$ cat src/rtl/id_scoreboard.sv
// Register-hazard scoreboard: per-register in-flight write counters gating instruction issue.
// Tracks RAW hazards on sources, saturation on destinations, and flush/underflow conditions.
module id_scoreboard #(
  parameter int unsigned REGADDR_WIDTH = 5,
  parameter int unsigned CNT_WIDTH     = 2
) (
  input  logic                               clk,
  input  logic                               rst,
  input  logic                               issue_valid,
  input  logic [REGADDR_WIDTH-1:0]           issue_rs_addr,
  input  logic [REGADDR_WIDTH-1:0]           issue_rt_addr,
  input  logic                               issue_rs_used,
  input  logic                               issue_rt_used,
  input  logic [REGADDR_WIDTH-1:0]           issue_wb_addr,
  output logic                               issue_ready,
  input  logic                               retire_valid,
  input  logic [REGADDR_WIDTH-1:0]           retire_addr,
  input  logic                               flush,
  output logic [2**REGADDR_WIDTH-1:0]        busy_mask,
  output logic [REGADDR_WIDTH+CNT_WIDTH-1:0] inflight_total,
  output logic [31:0]                        stall_cycles,
  output logic                               underflow_err
);

  localparam int unsigned NumRegs = 2 ** REGADDR_WIDTH;
  localparam int unsigned TotW    = REGADDR_WIDTH + CNT_WIDTH;
  localparam logic [CNT_WIDTH-1:0] CntMax = {CNT_WIDTH{1'b1}};

  logic [NumRegs-1:0][CNT_WIDTH-1:0] cnt_q, cnt_d;
  logic [31:0]                       stall_q, stall_d;
  logic                              err_q, err_d;
  logic                              issue_fire;
  logic                              rs_hazard, rt_hazard, wb_full;

  // Hazards look only at registered counters; same-cycle retires do not bypass.
  always_comb begin
    rs_hazard   = issue_rs_used && (issue_rs_addr != '0) && (cnt_q[issue_rs_addr] != '0);
    rt_hazard   = issue_rt_used && (issue_rt_addr != '0) && (cnt_q[issue_rt_addr] != '0);
    wb_full     = (issue_wb_addr != '0) && (cnt_q[issue_wb_addr] == CntMax);
    issue_ready = !flush && !rs_hazard && !rt_hazard && !wb_full;
    issue_fire  = issue_valid && issue_ready;
  end

  always_comb begin
    logic inc, ret;
    cnt_d    = cnt_q;
    err_d    = err_q;
    cnt_d[0] = '0;
    for (int unsigned i = 1; i < NumRegs; i++) begin
      inc = issue_fire && (issue_wb_addr == REGADDR_WIDTH'(i));
      ret = retire_valid && (retire_addr == REGADDR_WIDTH'(i));
      if (inc && !ret) begin
        cnt_d[i] = cnt_q[i] + 1'b1;
      end else if (ret && !inc) begin
        if (cnt_q[i] != '0) begin
          cnt_d[i] = cnt_q[i] - 1'b1;
        end else begin
          err_d = 1'b1;
        end
      end
    end
    if (flush) begin
      cnt_d = '0;
    end
  end

  always_comb begin
    stall_d = stall_q;
    if (issue_valid && !issue_ready && (stall_q != 32'hFFFF_FFFF)) begin
      stall_d = stall_q + 32'd1;
    end
  end

  always_ff @(posedge clk or posedge rst) begin
    if (rst) begin
      cnt_q   <= '0;
      stall_q <= '0;
      err_q   <= 1'b0;
    end else begin
      cnt_q   <= cnt_d;
      stall_q <= stall_d;
      err_q   <= err_d;
    end
  end

  always_comb begin
    logic [TotW-1:0] sum;
    sum       = '0;
    busy_mask = '0;
    for (int unsigned i = 1; i < NumRegs; i++) begin
      busy_mask[i] = (cnt_q[i] != '0);
      sum          = sum + TotW'(cnt_q[i]);
    end
    inflight_total = sum;
  end

  assign stall_cycles  = stall_q;
  assign underflow_err = err_q;

endmodule

$ cat config.mk
export PLATFORM = ihp-sg13g2
export DESIGN_NAME = id_scoreboard
export DESIGN_NICKNAME = d
export VERILOG_FILES = /design/src/rtl/id_scoreboard.sv
export SDC_FILE = /design/constraint.sdc
export NUM_CORES = 1
export LEC_CHECK = 0
export ABC_AREA = 1
export BUFFER_PORTS_ARGS = -buffer_cell sg13g2_buf_2
export CORE_ASPECT_RATIO = 0.7
export CORE_MARGIN = 22
export CORE_UTILIZATION = 45
export DETAILED_ROUTE_END_ITERATION = 7
export GPL_TIMING_DRIVEN = 0
export PLACE_DENSITY_LB_ADDON = 0.2
export REMOVE_ABC_BUFFERS = 1
export SLEW_MARGIN = 5
export SYNTH_ARGS = -nofsm -noshare
export SYNTH_HDL_FRONTEND = slang
export SYNTH_SLANG_ARGS = --single-unit
$ cat constraint.sdc
create_clock -name clk -period 4.84 [get_ports clk]
set_input_delay 0.726 -clock clk [delete_from_list [all_inputs] [get_ports clk]]
set_output_delay 0.726 -clock clk [all_outputs]
set_load 0.01 [all_outputs]
==> run metrics, run 1 <==
post-route setup TNS 0 ns; Critical Path RT 4.11 ns; IO Port Bufs 98; I/O pin cnt 100; fillcell total 2307; WL/cell 28.36 um; routability cong. 0.5175; P_int 2.812 mW; vias per cell 6.303; max-fanout violation count 1; fraction of layout cells with a size suffix above 1 0.1075; clock root cell buf_8; Power per Cell Area 265.1 nW/um2; total power 4.841 mW; Row Count 42; CP Capture Type output pin; Post-CTS Setup Inserts 0; First-pass DRT Iterations 5; Rel. slew slack 0.8499; Yosys reg bits 95; unrepaired setup endpoints after global routing false; DP HPWL 37.34 mm; worst vdd ir 11.58 mV; synthesized area per cell 11.53 um2; vias in the first global route 9765; CTS Buf Count 17; clock latency on the worst-skew pair 0.31 ns; # diodes 0; slew of the pin with the lowest slew margin 0.3763 ns; first-pass GRT wire length 67.41 mm; Switching Power 2.028 mW; Clock power frac 0.155; max-slew violations 0; cell count after synthesis 1465; gr ovfl total 0; Sw Share 0.4188; # Taps 0; Leakage Power 1216 nW; Net count, final 1600; clk buf depth 2; worst setup path class register to output pin; Final Setup Violations 0; MaxCap Viol Count 0; post-synthesis sequential area ratio 0.2755; cts hold-fix bufs 0; Unique masters post-synth 34; initial DRC count 498; Die ar. 56800 um2; htree depth 4; Core Region 36730 um2; final hold viol count 0; Die X 275.6 um; dpl cell area 17510 um2; Hold WC Path Type register to register; CP max FO 5; DR vias 9908; max frequency 243.8 MHz; Post-Route Skew 0.01516 ns; Starting Density 0.4599; CTS tree done; status complete, but fails checks; crit start category register; initial antenna violation count 0; post-route minimum period 4.103 ns; drt drc 0; cts repair resizes 0; Yosys Warn Count 1; combinational power share 0.587; CTS sink count 95; P&R area growth vs syn 8.109%; violated checks fanout limit; Clock transition at path regs 0.03 ns; period utilization 0.8476; antenna-violating nets left 0; crit path DAT 3.38 ns; cell area after synthesis 16890 um2; final wirelength 44.59 mm; Total GRT Usage 0.1037; post-route cell area 18260 um2; sequential power share 0.258; top_reg_cell synth dfrbpq_1; die height 206.1 um; largest net degree at the start of global routing 17
==> path summary, 6_finish.rpt <==
kind | start | endpoint | slack, ns | cells past startpoint
setup / recovery | cnt_q[33] | inflight_total[5] | 0.74 | 27
hold / removal | stall_cycles[12] | stall_cycles[12] | 0.28 | 1
setup reg to reg | stall_cycles[0] | stall_cycles[24] | 1.65 | 31
hold reg to reg | stall_cycles[12] | stall_cycles[12] | 0.28 | 1
max in group asynchronous | rst | cnt_q[20] | 3.03 | 6
min in group asynchronous | rst | stall_cycles[25] | 0.90 | 3
==> metrics by stage <==
step / setup slack, ns / utilization / hold WS, ns / cells
after floorplan: 1.736 / - / 0.2890 / 1401
after global placement: 0.5841 / 0.4658 / 0.2744 / 1499
after detailed placement: 0.8156 / 0.4766 / 0.2801 / 1554
after CTS: 0.6554 / 0.4972 / 0.2889 / 1572
after global routing: 0.2170 / 0.4972 / 0.3046 / 1572
final: 0.7375 / 0.4972 / 0.2843 / 1572
==> cell usage in the layout (no fill, tap or decap), drive strengths merged, types with 18 or more instances in the layout <==
master	Yosys	layout
inv	194	195
nor4	18	18
nor3	23	23
nor2	166	166
o21ai	92	92
nand3	168	168
a21oi	81	81
nand2	266	266
and2	23	23
xnor2	116	116
nor2b	32	32
a22oi	40	40
dfrbpq	95	95
buf	64	170
xor2	24	24
==> synth_stat cells, types with 6 or more instances <==
| library cell | number | share of area |
|---|---|---|
| buf_8 | 9 | 0.013 |
| nor2_1 | 161 | 0.069 |
| a221oi_1 | 12 | 0.010 |
| inv_1 | 185 | 0.060 |
| a21oi_1 | 77 | 0.041 |
| dfrbpq_1 | 95 | 0.28 |
| or2_1 | 10 | 0.0054 |
| buf_4 | 6 | 0.0052 |
| inv_2 | 6 | 0.0026 |
| o21ai_1 | 92 | 0.049 |
| nand2_1 | 233 | 0.10 |
| nand2_2 | 33 | 0.021 |
| and3_1 | 8 | 0.0060 |
| xnor2_1 | 116 | 0.10 |
| nor2b_1 | 31 | 0.017 |
| buf_1 | 39 | 0.017 |
| and2_1 | 23 | 0.012 |
| buf_2 | 10 | 0.0054 |
| nor4_1 | 18 | 0.012 |
| xor2_1 | 24 | 0.021 |
| nor3_1 | 23 | 0.012 |
| nand3_1 | 168 | 0.090 |
| nand4_1 | 7 | 0.0045 |
| a22oi_1 | 40 | 0.026 |
| nand2b_1 | 15 | 0.0081 |
==> layout make-up <==
cell class | instances | area (um2) | share of cell area
Clock buffer | 17 | 749.3 | 0.04103
Timing Repair Buffer | 153 | 1288 | 0.07054
Multi-Input combinational cell | 1111 | 10470 | 0.5736
Inverter | 194 | 1083 | 0.05931
Tie cell | 1 | 7.258 | 0.0003974
Clock inverter | 1 | 5.443 | 0.0002981
Sequential cell | 95 | 4654 | 0.2548
==> logic make-up (layout without fill, tap and decap cells) <==
family / after synthesis / in the layout / synth area share
other: 1 / 1 / 0.0004297
buffers and inverters: 258 / 365 / 0.1040
xor gates and xnor gates: 140 / 140 / 0.1203
AOI/OAI and AO/OA: 227 / 227 / 0.1317
and+or+nand+nor: 744 / 744 / 0.3680
DFF: 95 / 95 / 0.2755
==> sequential cells by signal, summed over array words and instances (netlist names) <==
register	count
cnt_q	62
stall_cycles	32
underflow_err	1
==> worst max-delay path: stages (launching register included) <==
cell	delay, ns
dfrbpq_1	0.23
inv_1	0.12
nand2_1	0.07
a21oi_1	0.09
a21oi_1	0.31
nor2b_1	0.12
xor2_1	0.14
xor2_1	0.30
xnor2_1	0.24
xnor2_1	0.19
nand3_1	0.12
nand2_1	0.07
nand2_1	0.08
nand3_1	0.07
inv_1	0.05
nor2_2	0.06
inv_1	0.04
nand2_1	0.06
nand3_1	0.12
nand2_2	0.06
xnor2_1	0.13
nand2_2	0.08
nand2_2	0.05
nand2_2	0.07
nand2_2	0.04
nand2_2	0.05
nand2_2	0.03
buf_2	0.08
==> metal layers <==
| layer | global-route usage | vias to the layer above | wire length (um) |
|---|---|---|---|
| Metal1 | - | 5033 | - |
| Metal2 | 0.2322 | 4572 | 20500 |
| Metal3 | 0.1866 | 298 | 22250 |
| Metal4 | 0.0006183 | 5 | 1775 |
| Metal5 | 0 | - | 61 |
==> power groups by stage <==
stage	clock network, mW	registers, mW	logic (mW)
finish	0.751	1.25	2.84
global route	0.789	1.26	3.23
CTS	0.760	1.25	2.89
detailed placement	0	1.26	2.88
global placement	0	1.26	2.80
floorplan	0	1.24	2.09
Power figures use the tool's default switching activity.
==> run 2: changes to the inputs <==
- clock period: 4.84 -> 3.8 ns (I/O delays scaled with it)
==> run metrics, run 2 (synthesis results as in run 1) <==
Starting Density 0.4599 (unchanged); Post-Route Skew 0.01394 ns (-0.001227 ns); slew of the pin with the lowest slew margin 0.3618 ns (-0.01455 ns); IO Port Bufs 98 (unchanged); Max stage delay on crit path 0.21 ns (-0.10 ns); crit path DAT 3.01 ns (-0.37 ns); I/O pin cnt 100 (unchanged); drt drc 0 (unchanged); Total GRT Usage 0.1037 (about the same); fraction of layout cells with a size suffix above 1 0.1383 (+0.03075); Hold WC Path Type register to register; initial DRC count 505 (+1.4%); MaxCap Viol Count 0 (unchanged); commonest non-fill, non-tap cells in the layout 218 x nand2_1, 181 x inv_1, 168 x nand3_1, 161 x nor2_1, 116 x xnor2_1; Leakage Power 1195 nW (-1.8%); unrepaired setup endpoints after global routing true; Power per Cell Area 348.7 nW/um2 (+32%); violated checks fanout limit; gr ovfl total 0 (unchanged); Row Count 42 (unchanged); CP top delay family simple AND/OR/NAND/NOR gates; Crit path buffers/inverters 4 (unchanged); post-place setup slack -0.06844 ns (-0.8840 ns); max frequency 279.5 MHz; sequential power share 0.244 (-0.014); post-route cell area 18790 um2 (+2.9%); # diodes 0 (unchanged); Largest register FFs 62 (unchanged); Crit-path slowest cell dfrbpq_2; vias per cell 6.248 (-0.87%); vias in the first global route 9777 (+0.12%); Clock transition at path regs 0.03 ns (about the same); final hold slack 0.2843 ns (+0.00001900 ns); first-pass GRT wire length 67.41 mm (about the same); most common cell after layout, fill and taps aside nand2_1; Core Region 36730 um2 (unchanged); Net count, final 1641 (+2.6%); Die ar. 56800 um2 (unchanged); htree depth 4 (unchanged); CTS Buf Count 17 (unchanged); First-pass DRT Iterations 5 (unchanged); DR vias 10078 (+1.7%); Rel. slew slack 0.8557 (+0.005802); clock root cell buf_8; final hold viol count 0 (unchanged); dpl cell area 17510 um2 (unchanged); CTS tree done; P_int 3.856 mW (+37%); crit start category register; combinational power share 0.610 (+0.023); post-route minimum period 3.578 ns; Critical Path RT 3.23 ns (-0.88 ns); clock latency on the worst-skew pair 0.31 ns (about the same); # Taps 0 (unchanged); Clock power frac 0.146 (-0.009); worst vdd ir 10.43 mV (-9.9%); routability cong. 0.5175 (unchanged); final wirelength 45.22 mm (+1.4%); worst setup path class register to output pin; status complete, but fails checks; CP Capture Type output pin; DP HPWL 37.34 mm (unchanged); largest net degree at the start of global routing 17 (unchanged); max-slew violations 0 (unchanged); die height 206.1 um (unchanged); Sw Share 0.4114 (-0.007487); Switching Power 2.696 mW (+33%); Biggest register cnt_q; final core occ 0.5116 (+0.01442); clk buf depth 2 (unchanged); Most Frequent Cell on Critical Path nand2_2; Setup WS post-layout 0.2223 ns (-0.5151 ns); Die X 275.6 um (unchanged); Final Setup Violations 0 (unchanged); period utilization 0.9415; post-route setup TNS 0 ns (unchanged); max-fanout violation count 1 (unchanged); CTS sink count 95 (unchanged); antenna-violating nets left 0 (unchanged); initial antenna violation count 0 (unchanged); CP max FO 4 (-1); WL/cell 28.03 um (-1.2%); P&R area growth vs syn 11.25%
==> run 2: cell types whose count changed in the layout (fill, tap and decap cells not counted), moves of 4 or more <==
cell	delta
buf_8	+4
dfrbpq_1	-16
a21oi_1	-9
dfrbpq_2	+16
a21oi_2	+9
inv_1	-5
buf_1	+32
nand2_1	-15
nand2_2	+15
inv_2	+5
==> run 2: repair_timing <==
item,CTS,global route
setup buffers,2,39
endpoints found under the setup margin,4,7
hold buffers,0,0
pin swaps,3,46
gates resized for setup,2,46
==> run 2: layer usage <==
layer / routed length [um] / vias up / global-route usage
Metal1: - / 5117 / -
Metal4: 1958 / 3 / 0.0006183
Metal2: 20920 / 4640 / 0.2322
Metal3: 22310 / 318 / 0.1866
Metal5: 27 / - / 0
==> run 2: path summary, 6_finish.rpt <==
kind	cells after the start	start	to	slack [ns]
min in group asynchronous	3	rst	stall_cycles[25]	0.74
min	1	stall_cycles[12]	stall_cycles[12]	0.28
max	29	cnt_q[40]	inflight_total[5]	0.22
min reg2reg	1	stall_cycles[12]	stall_cycles[12]	0.28
max in group asynchronous	6	rst	cnt_q[20]	2.14
max reg2reg	31	stall_cycles[0]	stall_cycles[24]	0.62
==> run 2: per-stage QoR <==
step / cells / power (mW)
2_1_floorplan: 1401 / 4.241
3_3_place_gp: 1499 / 5.179
3_5_place_dp: 1554 / 5.268
4_1_cts: 1574 / 6.269
5_1_grt: 1613 / 7.107
6_report: 1613 / 6.553
==> run 2: power groups by stage <==
stage          combinational [mW]  sequential [mW]  clock (mW)
2_1_floorplan                2.66             1.58           0
3_3_place_gp                 3.57             1.61           0
3_5_place_dp                 3.67             1.60           0
4_1_cts                      3.71             1.59       0.968
5_1_grt                      4.49             1.61        1.00
6_report                     4.00             1.60       0.957
==> run 2: final cells by class <==
class	count	area [um2]
Inverter	194	1092
Multi-Input combinational cell	1111	10580
Clock inverter	1	5.443
Fill cell	2267	17940
Sequential cell	95	4683
Clock buffer	17	749.3
Timing Repair Buffer	194	1677
Tie cell	1	7.258
==> run 3: changes to the inputs <==
- ABC_AREA: 1 -> not set
- SKIP_CTS_REPAIR_TIMING: not set -> 1
==> run metrics, run 3 <==
routability cong. 0.5153 (-0.43%); Clock transition at path regs 0.03 ns (about the same); GRT Metal3 Usage 0.1715 (-0.01502); worst setup path class register to output pin; Setup WS post-layout 0.02855 ns (-0.1938 ns); area leader, netlist dfrbpq_1; Critical Path RT 3.23 ns (about the same); Largest register FFs 62 (unchanged); Total GRT Usage 0.09574 (-0.007959); sequential power share 0.545 (+0.301); commonest non-fill, non-tap cells in the layout 156 x nor2_1, 151 x o21ai_1, 117 x buf_1, 113 x xnor2_1, 105 x buf_2; Post-Route Skew 0.007822 ns (-0.006115 ns); Net count, final 1453 (-11%); area of the multi-input gates 10680 um2 (+0.99%); Yosys top cell area share 0.2794 (+0.003833); gr ovfl total 0 (unchanged); IO Port Bufs 98 (unchanged); largest cells by area after synthesis dfrbpq_1 28%, xnor2_1 9.8%, o21ai_1 8.2%; clk buf depth 2 (unchanged); max-fanout violation count 1 (unchanged); Starting Density 0.4574 (-0.002527); fillcell total 2206 (-2.7%); Leakage Power 1195 nW (about the same); largest net degree at the start of global routing 17 (unchanged); CTS tree done; CTS Buf Count 17 (unchanged); violated checks fanout limit; drt drc 0 (unchanged); Yosys Warn Count 1 (unchanged); clock latency on the worst-skew pair 0.30 ns (about the same); post-route minimum period 3.771 ns (+0.1938 ns); fraction of layout cells with a size suffix above 1 0.1158 (-0.02246); # diodes 0 (unchanged); DR vias 9311 (-7.6%); initial antenna violation count 0 (unchanged); die height 205.0 um (-0.54%); clock root cell buf_8; final wirelength 42.43 mm (-6.2%); period utilization 0.9925 (+0.05100); MaxCap Viol Count 0 (unchanged); Metal2 Use GR 0.2139 (-0.01829); WL/cell 29.77 um (+6.2%); Power per Cell Area 140.0 nW/um2 (-60%); Clock power frac 0.366 (+0.220); post-place setup slack 0.02668 ns (+0.09512 ns); crit start category register; unrepaired setup endpoints after global routing true; vias per cell 6.534 (+4.6%); combinational power share 0.089 (-0.521); max-slew violations 0 (unchanged); most numerous cell in the Yosys netlist nor2_1; # Taps 0 (unchanged); Hold WC Path Type register to register; Yosys reg bits 95 (unchanged); first-pass GRT wire length 61.79 mm (-8.3%); cell area after synthesis 16660 um2 (-1.4%); I/O pin cnt 100 (unchanged); Die ar. 56160 um2 (-1.1%); P_int 2.128 mW (-45%); DP HPWL 34.35 mm (-8.0%); Final Setup Violations 0 (unchanged); CP max FO 8 (+4); Sw Share 0.1813 (-0.2301); CTS sink count 95 (unchanged); First-pass DRT Iterations 5 (unchanged); htree depth 4 (unchanged); post-synthesis sequential area ratio 0.2794 (+0.003833); Row Count 42 (unchanged); Top Usage Layer GRT Metal2; synthesized area per cell 13.04 um2 (+13%); initial DRC count 538 (+6.5%); antenna-violating nets left 0 (unchanged); status complete, but fails checks; P&R area growth vs syn 11.54%; vias in the first global route 8884 (-9.1%); Core Region 36430 um2 (-0.83%); most common cell after layout, fill and taps aside nor2_1; post-route setup TNS 0 ns (unchanged); crit path DAT 3.20 ns (+0.19 ns); Die X 274.0 um (-0.58%); CP Capture Type output pin; cell count after synthesis 1278 (-13%); top_reg_cell synth dfrbpq_1; slew of the pin with the lowest slew margin 0.4050 ns (+0.04318 ns); register area 4668 um2 (-0.31%); Unique masters post-synth 38 (+12%); worst vdd ir 5.074 mV (-51%); Rel. slew slack 0.8385 (-0.01722); Metal4 Usage GRT 0.001944 (+0.001326); synth cell count leaders 157 x nor2_1, 151 x o21ai_1, 113 x xnor2_1, 104 x nand2_1, 95 x dfrbpq_1; final hold viol count 0 (unchanged); Biggest register cnt_q; max frequency 265.2 MHz (-5.1%); Switching Power 471.5 uW (-83%)
## run 3: changes by cell type after synthesis, moves of 25 or more
cell | previous run | this run
nand2_2 | 33 | 1
nand2_1 | 233 | 104
inv_1 | 185 | 57
nand3_1 | 168 | 46
buf_1 | 39 | 78
nand4_1 | 7 | 32
nand2b_1 | 15 | 46
a21o_1 | 2 | 44
o21ai_1 | 92 | 151
## run 3: power by group through the flow
stage / clock, mW / combinational [mW] / sequential (mW)
after floorplan: 0 / 0.110 / 1.44
after global placement: 0 / 0.204 / 1.44
after detailed placement: 0 / 0.222 / 1.43
after CTS: 0.966 / 0.224 / 1.42
after global routing: 1.00 / 0.248 / 1.42
final: 0.952 / 0.231 / 1.42
## run 3: cell type report
type / instances / share of cell area
inverters: 58 / 0.01709
clock buffers: 17 / 0.04032
clock inverters: 1 / 0.0002929
flip-flops and latches: 95 / 0.2512
repair buffers: 238 / 0.1158
multi-input cells: 1015 / 0.5749
tie cells: 1 / 0.0003905
## run 3: cells by family after synthesis
| group | synth area share |
|---|---|
| compound gates | 0.1818 |
| xor+xnor | 0.1272 |
| buf+inv | 0.08169 |
| flops | 0.2794 |
| mux | 0.05130 |
| other cells | 0.0004357 |
| simple gates | 0.2782 |
## run 3: worst max-delay path: stages, from the launching register on
cell and delay [ns]:
dfrbpq_2 0.20, buf_8 0.09, o21ai_1 0.17, nand4_1 0.20, buf_1 0.13, a21oi_2 0.13
o21ai_1 0.16, nand4_1 0.09, nand4_1 0.16, xnor2_1 0.21, nor2_1 0.10, o21ai_1 0.12
nand3b_1 0.15, a221oi_1 0.22, buf_1 0.13, xor2_1 0.10, a22oi_1 0.10, nand3b_1 0.13
a21oi_2 0.11, xor2_1 0.11, buf_2 0.10
## run 3: path summary, 6_finish.rpt
path / from / end / slack [ns] / cells past startpoint
worst min-delay path: stall_cycles[10] / stall_cycles[10] / 0.29 / 1
worst max register to register: cnt_q[18] / underflow_err / 0.69 / 14
worst min register to register: stall_cycles[10] / stall_cycles[10] / 0.29 / 1
max in group asynchronous: rst / cnt_q[26] / 2.33 / 6
min in group asynchronous: rst / stall_cycles[24] / 0.87 / 4
worst max-delay path: cnt_q[36] / inflight_total[5] / 0.03 / 20
## run 3: metrics by stage
step	instance area, um2	cells	hold slack, ns	utilization	total power [mW]
after CTS	17790	1358	0.2934	0.4884	2.608
after floorplan	15620	1169	0.2941	-	1.547
after detailed placement	17040	1340	0.2854	0.4677	1.653
after global routing	18580	1425	0.3056	0.5102	2.670
final	18580	1425	0.2902	0.5102	2.601
after global placement	16510	1267	0.2795	0.4531	1.643
## run 3: routing by layer
metal,wire length (um),vias to the layer above
Metal5,103,-
Metal1,-,4711
Metal4,1613,13
Metal3,20370,264
Metal2,20340,4323
